==> src/rtl/tl_response_serializer.sv <==
// Purpose: buffers TileLink response frames in a FIFO_DEPTH-deep packet FIFO and streams each one as bytes to a UART transmitter.
// Latency: the first byte is valid the cycle after the frame push edge, and back-to-back packets stream with no bubble.
// Backpressure: tl_out_ready drops while FIFO_DEPTH frames are held, and tx_valid/tx_data hold steady while tx_ready is low.
//
// Optional feature: define TL_RESP_CHECKSUM_EN to append an XOR checksum byte to every packet.
//
// Ports:
//   clk, reset (async, active-high)
//   tl_out_valid/tl_out_ready : frame handshake from the deserializer
//   tl_out_bits_*             : frame fields (source is not transmitted)
//   tx_valid/tx_ready/tx_data : byte stream toward the UART
//   fifo_count                : frames held, including the one being sent
//   trunc_err                 : sticky flag, set when a field bit that does not fit the packet was nonzero
module tl_response_serializer #(
    parameter int ADDR_BYTES = 4,
    parameter int DATA_BYTES = 8,
    parameter int FIFO_DEPTH = 4
) (
    input  logic                          clk,
    input  logic                          reset,
    input  logic                          tl_out_valid,
    output logic                          tl_out_ready,
    input  logic [2:0]                    tl_out_bits_chanId,
    input  logic [2:0]                    tl_out_bits_opcode,
    input  logic [2:0]                    tl_out_bits_param,
    input  logic [7:0]                    tl_out_bits_size,
    input  logic [7:0]                    tl_out_bits_source,
    input  logic [63:0]                   tl_out_bits_address,
    input  logic [63:0]                   tl_out_bits_data,
    input  logic                          tl_out_bits_corrupt,
    input  logic [8:0]                    tl_out_bits_union,
    output logic                          tx_valid,
    input  logic                          tx_ready,
    output logic [7:0]                    tx_data,
    output logic [$clog2(FIFO_DEPTH):0]   fifo_count,
    output logic                          trunc_err
);

    localparam int PKT_BYTES = 4 + ADDR_BYTES + DATA_BYTES;
`ifdef TL_RESP_CHECKSUM_EN
    localparam int PKT_LEN   = PKT_BYTES + 1;
`else
    localparam int PKT_LEN   = PKT_BYTES;
`endif
    localparam int PKT_W = 8 * PKT_LEN;
    localparam int PW    = $clog2(FIFO_DEPTH);
    localparam int CW    = PW + 1;
    localparam int IW    = $clog2(PKT_LEN);

    // Bits of address/data that fit into the packet; anything outside is dropped.
    localparam logic [63:0] ADDR_MASK = (ADDR_BYTES >= 8) ? '1 : ((64'd1 << (8 * ADDR_BYTES)) - 64'd1);
    localparam logic [63:0] DATA_MASK = (DATA_BYTES >= 8) ? '1 : ((64'd1 << (8 * DATA_BYTES)) - 64'd1);

    typedef enum logic {IDLE, SEND} state_t;

    state_t                 state, state_nxt;
    logic [PKT_W-1:0]       mem [FIFO_DEPTH];
    logic [PW-1:0]          wr_ptr, rd_ptr;
    logic [IW-1:0]          idx, idx_nxt;
    logic [CW-1:0]          count_nxt;
    logic [8*PKT_BYTES-1:0] body;
    logic [PKT_W-1:0]       pkt_in;
    logic [PKT_W-1:0]       pkt_head;
    logic [7:0]             cur_byte;
    logic                   full, push, pop, tx_fire, last_byte, frame_trunc;

    // Source id is accepted but never transmitted.
    logic unused_source;
    assign unused_source = ^tl_out_bits_source;

    // Byte i of the packet lives at body[8*i +: 8], so b0 is in the low byte.
    assign body = {tl_out_bits_data[8*DATA_BYTES-1:0],
                   tl_out_bits_address[8*ADDR_BYTES-1:0],
                   tl_out_bits_union[7:0],
                   tl_out_bits_size,
                   {tl_out_bits_corrupt, tl_out_bits_param, 1'b0, tl_out_bits_opcode},
                   {5'b00000, tl_out_bits_chanId}};

`ifdef TL_RESP_CHECKSUM_EN
    logic [7:0] csum;
    always_comb begin
        csum = 8'h00;
        for (int i = 0; i < PKT_BYTES; i++) begin
            csum = csum ^ body[8*i +: 8];
        end
    end
    assign pkt_in = {csum, body};
`else
    assign pkt_in = body;
`endif

    assign frame_trunc = tl_out_bits_union[8]
                       | (|(tl_out_bits_address & ~ADDR_MASK))
                       | (|(tl_out_bits_data    & ~DATA_MASK));

    // FIFO control. Pushing is blocked while full even if the head pops in the same cycle.
    assign full         = (fifo_count == CW'(FIFO_DEPTH));
    assign tl_out_ready = !full && !reset;
    assign push         = tl_out_valid && tl_out_ready;

    assign tx_valid  = (state == SEND);
    assign tx_fire   = tx_valid && tx_ready;
    assign last_byte = (idx == IW'(PKT_LEN - 1));
    assign pop       = tx_fire && last_byte;
    assign count_nxt = fifo_count + CW'(push) - CW'(pop);

    assign pkt_head = mem[rd_ptr];
    assign cur_byte = pkt_head[{idx, 3'b000} +: 8];
    assign tx_data  = tx_valid ? cur_byte : 8'h00;

    // A push moves IDLE straight to SEND, so the first byte is presented right after the push edge.
    always_comb begin
        state_nxt = state;
        idx_nxt   = idx;
        case (state)
            IDLE: begin
                if (push || (fifo_count != '0)) begin
                    state_nxt = SEND;
                end
            end
            SEND: begin
                if (tx_fire) begin
                    if (last_byte) begin
                        idx_nxt = '0;
                        if (count_nxt == '0) begin
                            state_nxt = IDLE;
                        end
                    end else begin
                        idx_nxt = idx + 1'b1;
                    end
                end
            end
            default: state_nxt = IDLE;
        endcase
    end

    always_ff @(posedge clk or posedge reset) begin
        if (reset) begin
            state      <= IDLE;
            idx        <= '0;
            wr_ptr     <= '0;
            rd_ptr     <= '0;
            fifo_count <= '0;
            trunc_err  <= 1'b0;
        end else begin
            state      <= state_nxt;
            idx        <= idx_nxt;
            fifo_count <= count_nxt;
            if (push) begin
                wr_ptr <= wr_ptr + 1'b1;
            end
            if (pop) begin
                rd_ptr <= rd_ptr + 1'b1;
            end
            if (push && frame_trunc) begin
                trunc_err <= 1'b1;
            end
        end
    end

    // Packet storage needs no reset: an entry is only read after it has been written.
    always_ff @(posedge clk) begin
        if (push) begin
            mem[wr_ptr] <= pkt_in;
        end
    end

endmodule
==> config.mk <==
export PLATFORM = asap7
export DESIGN_NAME = tl_response_serializer
export DESIGN_NICKNAME = d
export VERILOG_FILES = /design/src/rtl/tl_response_serializer.sv
export SDC_FILE = /design/constraint.sdc
export NUM_CORES = 1
export LEC_CHECK = 0
export BUFFER_PORTS_ARGS = -buffer_cell BUFx4_ASAP7_75t_R
export CORE_MARGIN = 0.5
export CORE_UTILIZATION = 48
export CORNER = TC
export CTS_CLUSTER_DIAMETER = 50
export DETAILED_ROUTE_END_ITERATION = 8
export PLACE_DENSITY = 0.68
export SLEW_MARGIN = 40
export SYNTH_ARGS = -nofsm -noshare
export SYNTH_HDL_FRONTEND = slang
export SYNTH_SLANG_ARGS = --single-unit
==> constraint.sdc <==
# times in ps, capacitances in fF
create_clock -name clk -period 558 [get_ports clk]
set_clock_uncertainty 15 [all_clocks]
set_input_delay 83.7 -clock clk [delete_from_list [all_inputs] [get_ports clk]]
set_output_delay 83.7 -clock clk [all_outputs]
set_load 2 [all_outputs]
[Word level (Yosys, flattened, before mapping)]
Memory sizes are Yosys's and may differ from the RTL's.
Cells that the tools add are included.
Storage, ports and cells
  bits in registers: 13
  memory bits (writable): 488
  input bits: 167
  word-level logic and storage cells: 38
  memories kept: 1
Cells by class
  add/subtract/negate cells: 5
  eq/ne operators: 2
  shifts and indexed selects: 1
  multiplexer cells: 9
  bitwise gates (word level): 2
  reductions and logical operators: 12
Memories
  mem: depth 4, width 122, rd ports 1, clocked after memory_dff 0, write ports 1, RTL line 57  | logic [PKT_W-1:0] mem [FIFO_DEPTH];
Operators with widths (number)
  128-bit by 8-bit indexed part select with 8-bit output: 1
  32-bit OR reduction: 1
  8-bit two-way mux: 1
  1-bit two-way mux: 6
  1-bit logical AND: 5
  2-bit by 1-bit adder with 2-bit output (second input constant): 2
  4-bit by 1-bit adder with 4-bit output (second input constant): 1
  4-bit equality test (second input constant): 1
  4-bit two-way mux: 1
  3-bit by 1-bit adder with 3-bit output: 1
  3-bit equality test (second input constant): 1
  3-bit logical NOT: 1
  3-bit nonzero test: 1
  3-bit by 1-bit subtractor with 3-bit output: 1
  1-bit logical NOT: 2
  1-bit one-hot mux with 2 select lines: 1
  2-bit AND reduction: 1
  1-bit logical OR: 1
  1-bit inverter: 1
  1-bit OR: 1

[Depth between registers and ports, before layout]
Gate-level depths: netlist of run 1.
  depth after elaboration: 11
  gate-level depth with buffers: 11
  gate-level depth less buffers: 11

[Worst setup path after synthesis of run 1]
No wires, ideal clock.
  path kind: input to register
  start: input port tx_ready
  end: register state, in the netlist tx_valid
  setup time: 8.3 ps
  arrival time: 400.8 ps
  required time: 534.7 ps
  setup slack: 133.9 ps
  cell stages on the path: 11
  cells stage by stage: INVx1 -> OR3x1 -> OR3x1 -> OR2x2 -> XOR2x2 -> NOR2x1 -> FAx1 -> XNOR2x2 -> XNOR2x2 -> OR4x1 -> OA21x2
On the way
  word-level cells in the longest chain between the ends: 8
RTL lines
  from (decl): RTL line 33  | input logic tx_ready,
  1-bit logical AND: RTL line 102  | assign tx_fire = tx_valid && tx_ready;
  1-bit logical AND: RTL line 104  | assign pop = tx_fire && last_byte;
  3-bit by 1-bit subtractor with 3-bit output: RTL line 105  | assign count_nxt = fifo_count + CW'(push) - CW'(pop);
  net count_nxt[2]: RTL line 60  | logic [CW-1:0] count_nxt;
  3-bit logical NOT: RTL line 125  | if (count_nxt == '0) begin
  1-bit two-way mux: RTL line 125
  1-bit two-way mux: RTL line 123  | if (last_byte) begin
  1-bit two-way mux: RTL line 122  | if (tx_fire) begin
  1-bit one-hot mux with 2 select lines: RTL line 115  | case (state)
  net state_nxt: RTL line 56  | state_t state, state_nxt;
  to (signal assigned): RTL line 146  | state <= state_nxt;
  to (decl): RTL line 56
The timed path passes the listed nets, and every way through them passes these cells.
A chain may end at the register's enable or synchronous reset.

[Worst setup path after layout of run 1]
  start: register rd_ptr[0]
  end: output port tx_data[0]
On the way
  word-level cells in the longest chain between the ends: 3
RTL lines
  from (decl): RTL line 58  | logic [PW-1:0] wr_ptr, rd_ptr;
  from (signal assigned): RTL line 153  | rd_ptr <= rd_ptr + 1'b1;
  memory 4 x 122 bit
  128-bit by 8-bit indexed part select with 8-bit output: RTL line 108  | assign cur_byte = pkt_head[{idx, 3'b000} +: 8];
  8-bit two-way mux: RTL line 109  | assign tx_data = tx_valid ? cur_byte : 8'h00;
  to (decl): RTL line 34  | output logic [7:0] tx_data,
No other way between the ends.

==> results of run 1 <==
[cell usage after synthesis, types with 2 or more instances]
| master | number |
|---|---|
| NOR2x1 | 492 |
| OAI21x1 | 35 |
| BUFx4f | 2 |
| OR5x1 | 3 |
| OA221x2 | 3 |
| OR4x1 | 20 |
| INVx3 | 2 |
| BUFx6f | 26 |
| AO32x1 | 3 |
| AO221x1 | 14 |
| OA211x2 | 197 |
| OA22x2 | 4 |
| AND4x1 | 6 |
| OR2x2 | 30 |
| BUFx2 | 88 |
| AOI21x1 | 6 |
| OA21x2 | 25 |
| NAND2x1 | 203 |
| AND3x1 | 28 |
| AO21x1 | 539 |
| AOI22x1 | 2 |
| AO22x1 | 2 |
| AND2x2 | 32 |
| XNOR2x2 | 10 |
| DFFHQNx1 | 488 |
| BUFx3 | 90 |
| OR3x1 | 65 |
| AO33x2 | 5 |
| DFFASRHQNx1 | 13 |
| INVx1 | 204 |
[registers in the layout (all words and copies together) (netlist names)]
signal	count
fifo_count	3
mem	488
wr_ptr	2
tx_valid	1
idx	4
rd_ptr	2
trunc_err	1
[metal layers]
metal / global-route usage [%] / wire (um) / part of all wire [%] / vias to the layer above
M1: - / - / - / 9249
M2: 29.66 / 3139 / 40 / 13060
M3: 24.63 / 3784 / 48 / 1356
M4: 2.262 / 775 / 9.9 / 148
M5: 1.561 / 156 / 2.0 / 0
M6: 0 / 0 / 0 / 0
M7: 0 / 0 / 0 / -
[repair_timing]
| item | CTS | global route |
|---|---|---|
| endpoints found under the setup margin | 8 | 8 |
| hold endpoints to repair | 465 | 9 |
| gates cloned | 18 | 4 |
| pin swaps | 15 | 7 |
| gates resized for setup | 72 | 27 |
| hold buffers | 119 | 4 |
| setup buffers | 17 | 7 |
[path summary, 6_finish.rpt]
path / cells past startpoint / slack, ps / from / endpoint
worst max register to register: 11 / 102 / idx[0] / tx_valid
worst min register to register: 2 / 53 / trunc_err / trunc_err
worst min-delay path: 2 / 4 / tl_out_bits_address[1] / mem[2][27]
worst max-delay path: 11 / -10 / rd_ptr[0] / tx_data[0]
min in group asynchronous: 4 / 19 / reset / trunc_err
max in group asynchronous: 4 / 476 / reset / rd_ptr[1]
[power groups by stage]
stage               logic (W)  registers (W)  clock network [W]
floorplan             0.00234        0.00251                  0
global placement      0.00262        0.00255                  0
detailed placement    0.00265        0.00256                  0
CTS                   0.00287        0.00252           0.000818
global route          0.00308        0.00255           0.000848
finish                0.00295        0.00252           0.000812
[layout make-up]
| class | instances | share of cell area, % |
|---|---|---|
| multi-input cells | 1729 | 42.30 |
| flip-flops and latches | 501 | 38.35 |
| repair buffers | 400 | 11.79 |
| clock buffers | 45 | 3.000 |
| inverters | 207 | 2.419 |
| well taps | 243 | 1.846 |
| clock inverters | 6 | 0.1519 |
| tie cells | 13 | 0.1481 |
[stage by stage]
| step | worst slack (ps) | utilization, % | hold slack (ps) | power (W) | instance area, um^2 |
|---|---|---|---|---|---|
| 2_1_floorplan | 133.9 | - | 52.76 | 0.004857 | 337.6 |
| 6_report | -9.812 | 55.52 | 4.320 | 0.006286 | 384.0 |
| 5_1_grt | -21.68 | 55.52 | 0.1756 | 0.006475 | 384.0 |
| 3_3_place_gp | 55.08 | 50.81 | 52.61 | 0.005172 | 351.4 |
| 4_1_cts | -2.848 | 54.94 | 0.6151 | 0.006213 | 380.0 |
| 3_5_place_dp | 55.08 | 50.81 | 53.21 | 0.005208 | 351.4 |
[cell families (layout without fill, tap and decap cells)]
group	after synthesis	count (layout)	synth area share (%)
XOR/XNOR	11	11	0.5234
adder cells (fa/ha/maj)	1	1	0.06056
buffers and inverters	413	658	8.142
other	1	13	0.01298
AO/OA/AOI/OAI	837	837	24.58
AND/OR/NAND/NOR	880	880	23.00
flip-flops	501	501	43.68
[worst reg2reg max path, stage delays in order (launching register included)]
cell,delay (ps)
DFFASRHQNx1,66
BUFx3,29
OR3x1,41
OR3x1,46
OR2x2,39
XOR2x2,40
NOR2x1,16
FAx1,32
XNOR2x2,42
XNOR2x2,27
OR4x1,37
OA21x2,19
==> impl_metrics.yaml, run 1 <==
timing:
  setup_slack_ps: -9.812
  tightest_slew_ps: 182.3
  fin_tns_setup_ps: -38.44
  hold_viol: 0
  fmax_mhz: 1761
  rsz0062_at_grt: "yes"
  slew_violations: 0
  fin_crit_sh_pct: 101.8
  relSlewSlack_pct: 43.04
  min_period_ps: 567.8
  finalSetupViolCount: 6
cts:
  clk_pin_slew_ps: 21
  insertion_delay_ps: 102
  h-tree-depth: 1
  clockBufferDepth: 3
  tritoncts: "done"
  cts_buffers: 28
  clock_sinks: 501
  cts_root_buf: "BUFx8"
cells_and_area:
  final_common_cell: "AO21x1"
  stdcell_count: 3144
  syn2layout_area_growth_pct: 13.92
  multi_input_area_um2: 162.4
  nets: 3048
  drive_above_1_share_pct: 26.40
  layout_common_cells: "AO21x1 (539), NOR2x1 (492), DFFHQNx1 (488), INVx1 (203), NAND2x1 (203)"
  n_antenna_cell: 0
  nFillCells: 3464
  seqCellArea_um2: 147.2
worst_setup_path:
  endpoint_kind: "primary output"
  crit_family: "compound AO/OA/AOI/OAI gates"
  criticalPathCategory: "register to primary output"
  cp.arrival_ps: 469
  slowest_stage: "DFFASRHQNx1"
  cp.required_ps: 459
  cp-start-kind: "register"
  max_stage_delay_ps: 61
  path_buf_inv: 5
  cp_max_fo: 19
  cp_cell_sequence: "BUFx6f -> BUFx24 -> BUFx12f -> BUFx12f -> NAND2x1 -> OA211x2 -> OA21x2 -> AO21x1 -> OA22x2 -> OA221x2 -> BUFx6f"
status:
  failed_checks: "setup timing"
  status: "finished, violations left"
power_and_ir_drop:
  cellInternalPower_w: 0.004164
  pwr-share-clk_pct: 12.9
  irDropWorstVdd_uv: 5556
  swShare_pct: 33.76
  power_density_nw_per_um2: 16370
  combPwrFrac_pct: 47.0
  p_switching_w: 0.002122
  power_frac_seq_pct: 40.1
  p_leak_nw: 318.0
logic_synthesis:
  ys_top_cells_by_area: "DFFHQNx1 (42%), AO21x1 (14%), NOR2x1 (13%)"
  post_synth_num_cell_types: 37
  netlist_area_um2: 337.0
  syn_avg_cell_area_um2: 0.1275
  synth_top_area_share_pct: 42.22
  async_flop_share_pct: 2.595
  synth_warnings: 1
  synth_top_cell_by_area: "DFFHQNx1"
  synthesis.instances: 2644
  synth-main-ff-cell: "DFFHQNx1"
  synth_seq_cells: 501
  yosysSeqAreaShare_pct: 43.68
run:
  cap_violations: 0
drt:
  antenna_left: 0
  drtIter0Drc: 554
  viasPerCell: 7.575
  dr_total_vias: 23820
  routed_wl_um: 7856
  dr.pass1.iters: 4
  drc: 0
  wire_per_inst_um: 2.499
global_routing:
  grt_max_degree: 107
  track_usage_pct: 11.95
  grt_overflow_total: 0
  grt_pass1_wl_um: 11660
  grt_pass1_vias: 21310
floorplanning:
  ios: 181
  fp-row-count: 97
  fp.coreArea_um2: 691.6
  die_area_um2: 756.1
  start_util_pct: 48.73
  die_height_um: 27.50
  die_w_um: 27.50
placed_design:
  gp_congestion: 0.5633
  io_buffers: 172
  placed_cells: 2921
  dp_hpwl_um: 4762
hold_path:
  hold_path_class: "input pin to register"
No activity file was read; power rests on OpenSTA's default activity.
==> run 2: changes to the inputs <==
--- a/config.mk
+++ b/config.mk
@@ -5,6 +5,7 @@
 export SDC_FILE = /design/constraint.sdc
 export NUM_CORES = 1
 export LEC_CHECK = 0
+export ABC_AREA = 1
 export BUFFER_PORTS_ARGS = -buffer_cell BUFx4_ASAP7_75t_R
 export CORE_MARGIN = 0.5
 export CORE_UTILIZATION = 48
==> impl_metrics.yaml, run 2 <==
status:
  status: "finished, violations left"
  failed_checks: "setup timing"
global_routing:
  grt_pass1_vias: 23010
  grt_max_degree: 135
  track_usage_pct: 11.94
  grt_pass1_wl_um: 12260
  grt_overflow_total: 0
cells_and_area:
  reg_top3: "mem x488, idx x4, fifo_count x3"
  top_register: "mem"
  largest_reg_flops: 488
  seqCellArea_um2: 147.2
  final_common_cell: "DFFHQNx1"
  n_antenna_cell: 0
  utilization_pct: 54.27
  nets: 3113
  nFillCells: 3666
  layout_common_cells: "DFFHQNx1 (488), AO21x1 (405), NOR2x1 (382), NAND2x1 (325), AOI21x1 (299)"
  finalInstanceArea_um2: 398.0
  multi_input_area_um2: 183.0
  syn2layout_area_growth_pct: 11.73
  drive_above_1_share_pct: 22.39
drt:
  drtIter0Drc: 372
  routed_wl_um: 8106
  viasPerCell: 7.599
  drc: 0
  wire_per_inst_um: 2.520
  antenna_left: 0
  dr_total_vias: 24450
  dr.pass1.iters: 4
floorplanning:
  fp-row-count: 100
  die_w_um: 28.24
  die_area_um2: 797.7
  start_util_pct: 48.58
  ios: 181
  fp.coreArea_um2: 733.4
  die_height_um: 28.24
cts:
  h-tree-depth: 1
  clk_pin_slew_ps: 21
  cts_root_buf: "BUFx8"
  clock_sinks: 501
  cts_buffers: 28
  insertion_delay_ps: 103
  tritoncts: "done"
  clockBufferDepth: 3
hold_path:
  hold_path_class: "input pin to register"
power_and_ir_drop:
  irDropWorstVdd_uv: 7749
  power_density_nw_per_um2: 15920
  p_leak_nw: 324.6
  finalPower_w: 0.006336
logic_synthesis:
  synth-main-ff-cell: "DFFHQNx1"
  synth_top_area_share_pct: 39.94
  async_flop_share_pct: 2.595
  synthesis.instances: 2756
  synth_warnings: 1
  synth_top_cell_by_area: "DFFHQNx1"
  syn_avg_cell_area_um2: 0.1293
  ys_top_cells_by_area: "DFFHQNx1 (40%), AO21x1 (9.9%), AOI21x1 (9.8%)"
  yosysMostFrequentCell: "DFFHQNx1"
  synth_seq_cells: 501
  synth_commonest_cells: "DFFHQNx1 (488), AO21x1 (405), NOR2x1 (383)"
  netlist_area_um2: 356.2
  yosysSeqAreaShare_pct: 41.33
  post_synth_num_cell_types: 34
timing:
  setup_slack_ps: -2.203
  slew_violations: 0
  hold_viol: 0
  relSlewSlack_pct: 32.66
  fin_tns_setup_ps: -2.203
  fmax_mhz: 1785
  fin_worst_hold_slack_ps: 11.81
  fin_crit_sh_pct: 100.4
  tightest_slew_ps: 215.5
  rsz0062_at_grt: "yes"
  min_period_ps: 560.2
  finalSetupViolCount: 1
worst_setup_path:
  criticalPathCategory: "register to primary output"
  cp_max_fo: 86
  rrSetupSlack_ps: 103
  cp-start-kind: "register"
  cp.arrival_ps: 462
  cp.required_ps: 459
  endpoint_kind: "primary output"
placed_design:
  io_buffers: 172
  placed_area_um2: 369.9
  gp_congestion: 0.5446
  dp_hpwl_um: 4737
run:
  cap_violations: 0
run 2: cell types whose count changed in the layout (fill, tap and decap cells not counted), sizes merged, moves of 27 or more:
cell   previous run  this run
NOR2            492       384
NAND2           203       326
OA211           197         0
OR3              65         6
AOI21             6       299
OA21             25       177
AO21            539       405
INV             213       168
OAI21            35       153
BUF             445       399
OR2              30         3
run 2: critical path: stages, from the launching register on:
cell	delay [ps]
DFFASRHQNx1	62
BUFx6f	27
BUFx24	38
AND2x2	45
OR3x1	31
AOI21x1	15
NOR2x1	16
AOI21x1	23
OAI21x1	17
NOR2x1	20
BUFx4	30
run 2: path summary, 6_finish.rpt:
kind                                startpoint             to  cells after the start
max reg2reg                             idx[0]       tx_valid                     11
max                                  rd_ptr[0]     tx_data[7]                     10
min                        tl_out_bits_data[8]     mem[0][66]                      3
max in group asynchronous                reset         idx[2]                      4
min reg2reg                          trunc_err      trunc_err                      1
min in group asynchronous                reset  fifo_count[0]                      4
run 2: through the flow:
step	setup WS, ps	instances
after floorplan	158.0	2768
after global placement	66.62	3018
after detailed placement	54.87	3020
after CTS	1.811	3206
after global routing	-4.472	3217
final	-2.203	3217
run 2: layout make-up:
type,instances,area share [%]
timing repair buffer,358,9.967
sequential,501,36.99
inverter,160,1.890
tie,13,0.1429
multi-input combinational,1882,45.98
tap,251,1.839
clock inverter,10,0.3443
clock buffer,41,2.835
timing repair inverter,1,0.01465
run 2: power breakdown:
group,total [W],switching [W],internal [W]
clock network,0.000825,0.000387,0.000438
logic,0.00309,0.00169,0.00140
registers,0.00242,0.000382,0.00204
total,0.00634,0.00246,0.00387
run 2: kinds of logic (layout without fill, tap and decap cells):
family | count (synthesis) | count (layout) | share of synthesized area (%)
compound gates | 1039 | 1039 | 30.04
xor+xnor | 11 | 11 | 0.4952
fa+ha+maj | 1 | 1 | 0.05730
buf+inv | 372 | 570 | 7.326
flops | 501 | 501 | 41.33
other cells | 1 | 13 | 0.01228
simple gates | 831 | 831 | 20.74
run 2: repair_timing:
| item | CTS | global route |
|---|---|---|
| setup buffers | 4 | 1 |
| resized for setup | 13 | 11 |
| endpoints found under the setup margin | 8 | 8 |
| hold endpoints to repair | 404 | 0 |
| cloned | 7 | 7 |
| pin swaps | 2 | 8 |
| hold buffers | 124 | 0 |
run 2: layer usage:
metal	global-route usage [%]	share of wire, %	routed length [um]	up-vias
M2	29.25	40	3233	13640
M6	0	0	0	0
M1	-	-	-	9400
M4	1.671	7.8	636	180
M7	0	0	0	-
M3	25.34	50	4062	1226
M5	1.508	2.1	174	0
==> run 3: changes to the inputs <==
--- a/config.mk
+++ b/config.mk
@@ -13,6 +13,7 @@
 export CTS_CLUSTER_DIAMETER = 50
 export DETAILED_ROUTE_END_ITERATION = 8
 export PLACE_DENSITY = 0.68
+export RECOVER_POWER = 25
 export SLEW_MARGIN = 40
 export SYNTH_ARGS = -nofsm -noshare
 export SYNTH_HDL_FRONTEND = slang
==> impl_metrics.yaml, run 3 (synthesized netlist as in run 2, its figures left out) <==
cells_and_area:
  syn2layout_area_growth_pct: 11.47
  final_common_cell: "DFFHQNx1"
  utilization_pct: 54.15
  drive_above_1_share_pct: 22.22
  nets: 3113
  top_register: "mem"
  reg_top3: "mem x488, idx x4, fifo_count x3"
  n_antenna_cell: 0
  largest_reg_flops: 488
  layout_common_cells: "DFFHQNx1 (488), AO21x1 (405), NOR2x1 (383), NAND2x1 (326), AOI21x1 (299)"
global_routing:
  track_usage_pct: 11.94
  grt_pass1_wl_um: 12260
  grt_overflow_total: 0
  grt_max_degree: 135
  grt_pass1_vias: 23010
cts:
  clockBufferDepth: 3
  h-tree-depth: 1
  insertion_delay_ps: 104
  cts_root_buf: "BUFx8"
  cts_buffers: 28
  clock_sinks: 501
  tritoncts: "done"
  clk_pin_slew_ps: 18
timing:
  fin_worst_hold_slack_ps: 10.93
  hold_viol: 0
  setup_slack_ps: 0.2755
  fin_crit_sh_pct: 99.95
  rsz0062_at_grt: "yes"
  tightest_slew_ps: 379.4
  relSlewSlack_pct: -18.56
  finalSetupViolCount: 0
  min_period_ps: 557.7
  fmax_mhz: 1793
  slew_violations: 111
worst_setup_path:
  cp.required_ps: 459
  cp-start-kind: "register"
  rrSetupSlack_ps: 25
  cp_max_fo: 86
  criticalPathCategory: "register to primary output"
  cp.arrival_ps: 459
  endpoint_kind: "primary output"
floorplanning:
  die_height_um: 28.24
  die_w_um: 28.24
  fp-row-count: 100
  die_area_um2: 797.7
  start_util_pct: 48.58
  fp.coreArea_um2: 733.4
  ios: 181
power_and_ir_drop:
  irDropWorstVdd_uv: 7717
  p_leak_nw: 322.3
  power_density_nw_per_um2: 15950
drt:
  wire_per_inst_um: 2.520
  routed-wl-m4_um: 624
  dr_total_vias: 24430
  viasPerCell: 7.593
  top_layer_used: "M5"
  drc: 0
  antenna_left: 0
  routed_wl_um: 8108
  dr.pass1.iters: 4
  m2Wirelength_um: 3245
  route.m3.wl_um: 4060
  drtIter0Drc: 330
placed_design:
  gp_congestion: 0.5446
  dp_hpwl_um: 4737
  pre_cts_ws_ps: 54.87
  io_buffers: 172
status:
  status: "finished, violations left"
  failed_checks: "capacitance limit, slew limit"
hold_path:
  hold_path_class: "input pin to register"
run:
  cap_violations: 1
==> run 3: through the flow <==
step	total power (W)	area, um^2	cells	TNS, ps
detailed placement	0.005394	369.9	3020	0
global route	0.006537	397.1	3217	-10.61
floorplan	0.004987	356.8	2768	0
CTS	0.006285	394.6	3206	0
global placement	0.005343	369.0	3018	0
finish	0.006333	397.1	3217	0
==> run 3: final timing paths <==
path	startpoint	to	depth (start not counted)
worst min-delay path	tl_out_bits_size[5]	mem[0][15]	3
worst min register to register	trunc_err	trunc_err	1
max in group asynchronous	reset	idx[2]	4
worst max-delay path	rd_ptr[0]	tx_data[7]	10
worst max register to register	fifo_count[1]	mem[0][89]	8
min in group asynchronous	reset	fifo_count[0]	4
==> run 3: report_power, final <==
part           total, W  switching, W  leakage [nW]  internal (W)
Sequential      0.00242      0.000381           114       0.00204
Clock          0.000826      0.000388          18.9      0.000438
Combinational   0.00309       0.00169           189       0.00139
==> run 3: timing repair <==
action / in CTS / in global routing
setup endpoints to repair: 8 / 8
hold endpoints to repair: 404 / 0
gates resized for setup: 13 / 11
pin swaps: 2 / 8
hold buffers: 124 / 0
setup buffers: 4 / 1
gates cloned: 7 / 7
==> run 3: per-layer routing <==
metal / up-vias / global-route usage (%)
M1: 9400 / -
M2: 13660 / 29.25
M3: 1184 / 25.34
M4: 183 / 1.671
M5: 0 / 1.508
M6: 0 / 0
M7: - / 0
==> run 3: layout make-up <==
class	instances	area, um^2
Tie cell	13	0.5686
Sequential cell	501	147.2
Timing Repair inverter	1	0.05832
Fill cell	3674	336.3
Tap cell	251	7.319
Clock inverter	10	1.371
Multi-Input combinational cell	1882	182.8
Inverter	160	7.480
Clock buffer	41	11.28
Timing Repair Buffer	358	39.05
==> run 3: worst max-delay path: stages, from the launching register on <==
cell and delay, ps:
DFFASRHQNx1 62, BUFx6f 27, BUFx24 39, AND2x2 44, OR3x1 31, AOI21x1 15
NOR2x1 16, AOI21x1 23, OAI21x1 17, NOR2x1 20, BUFx4 30
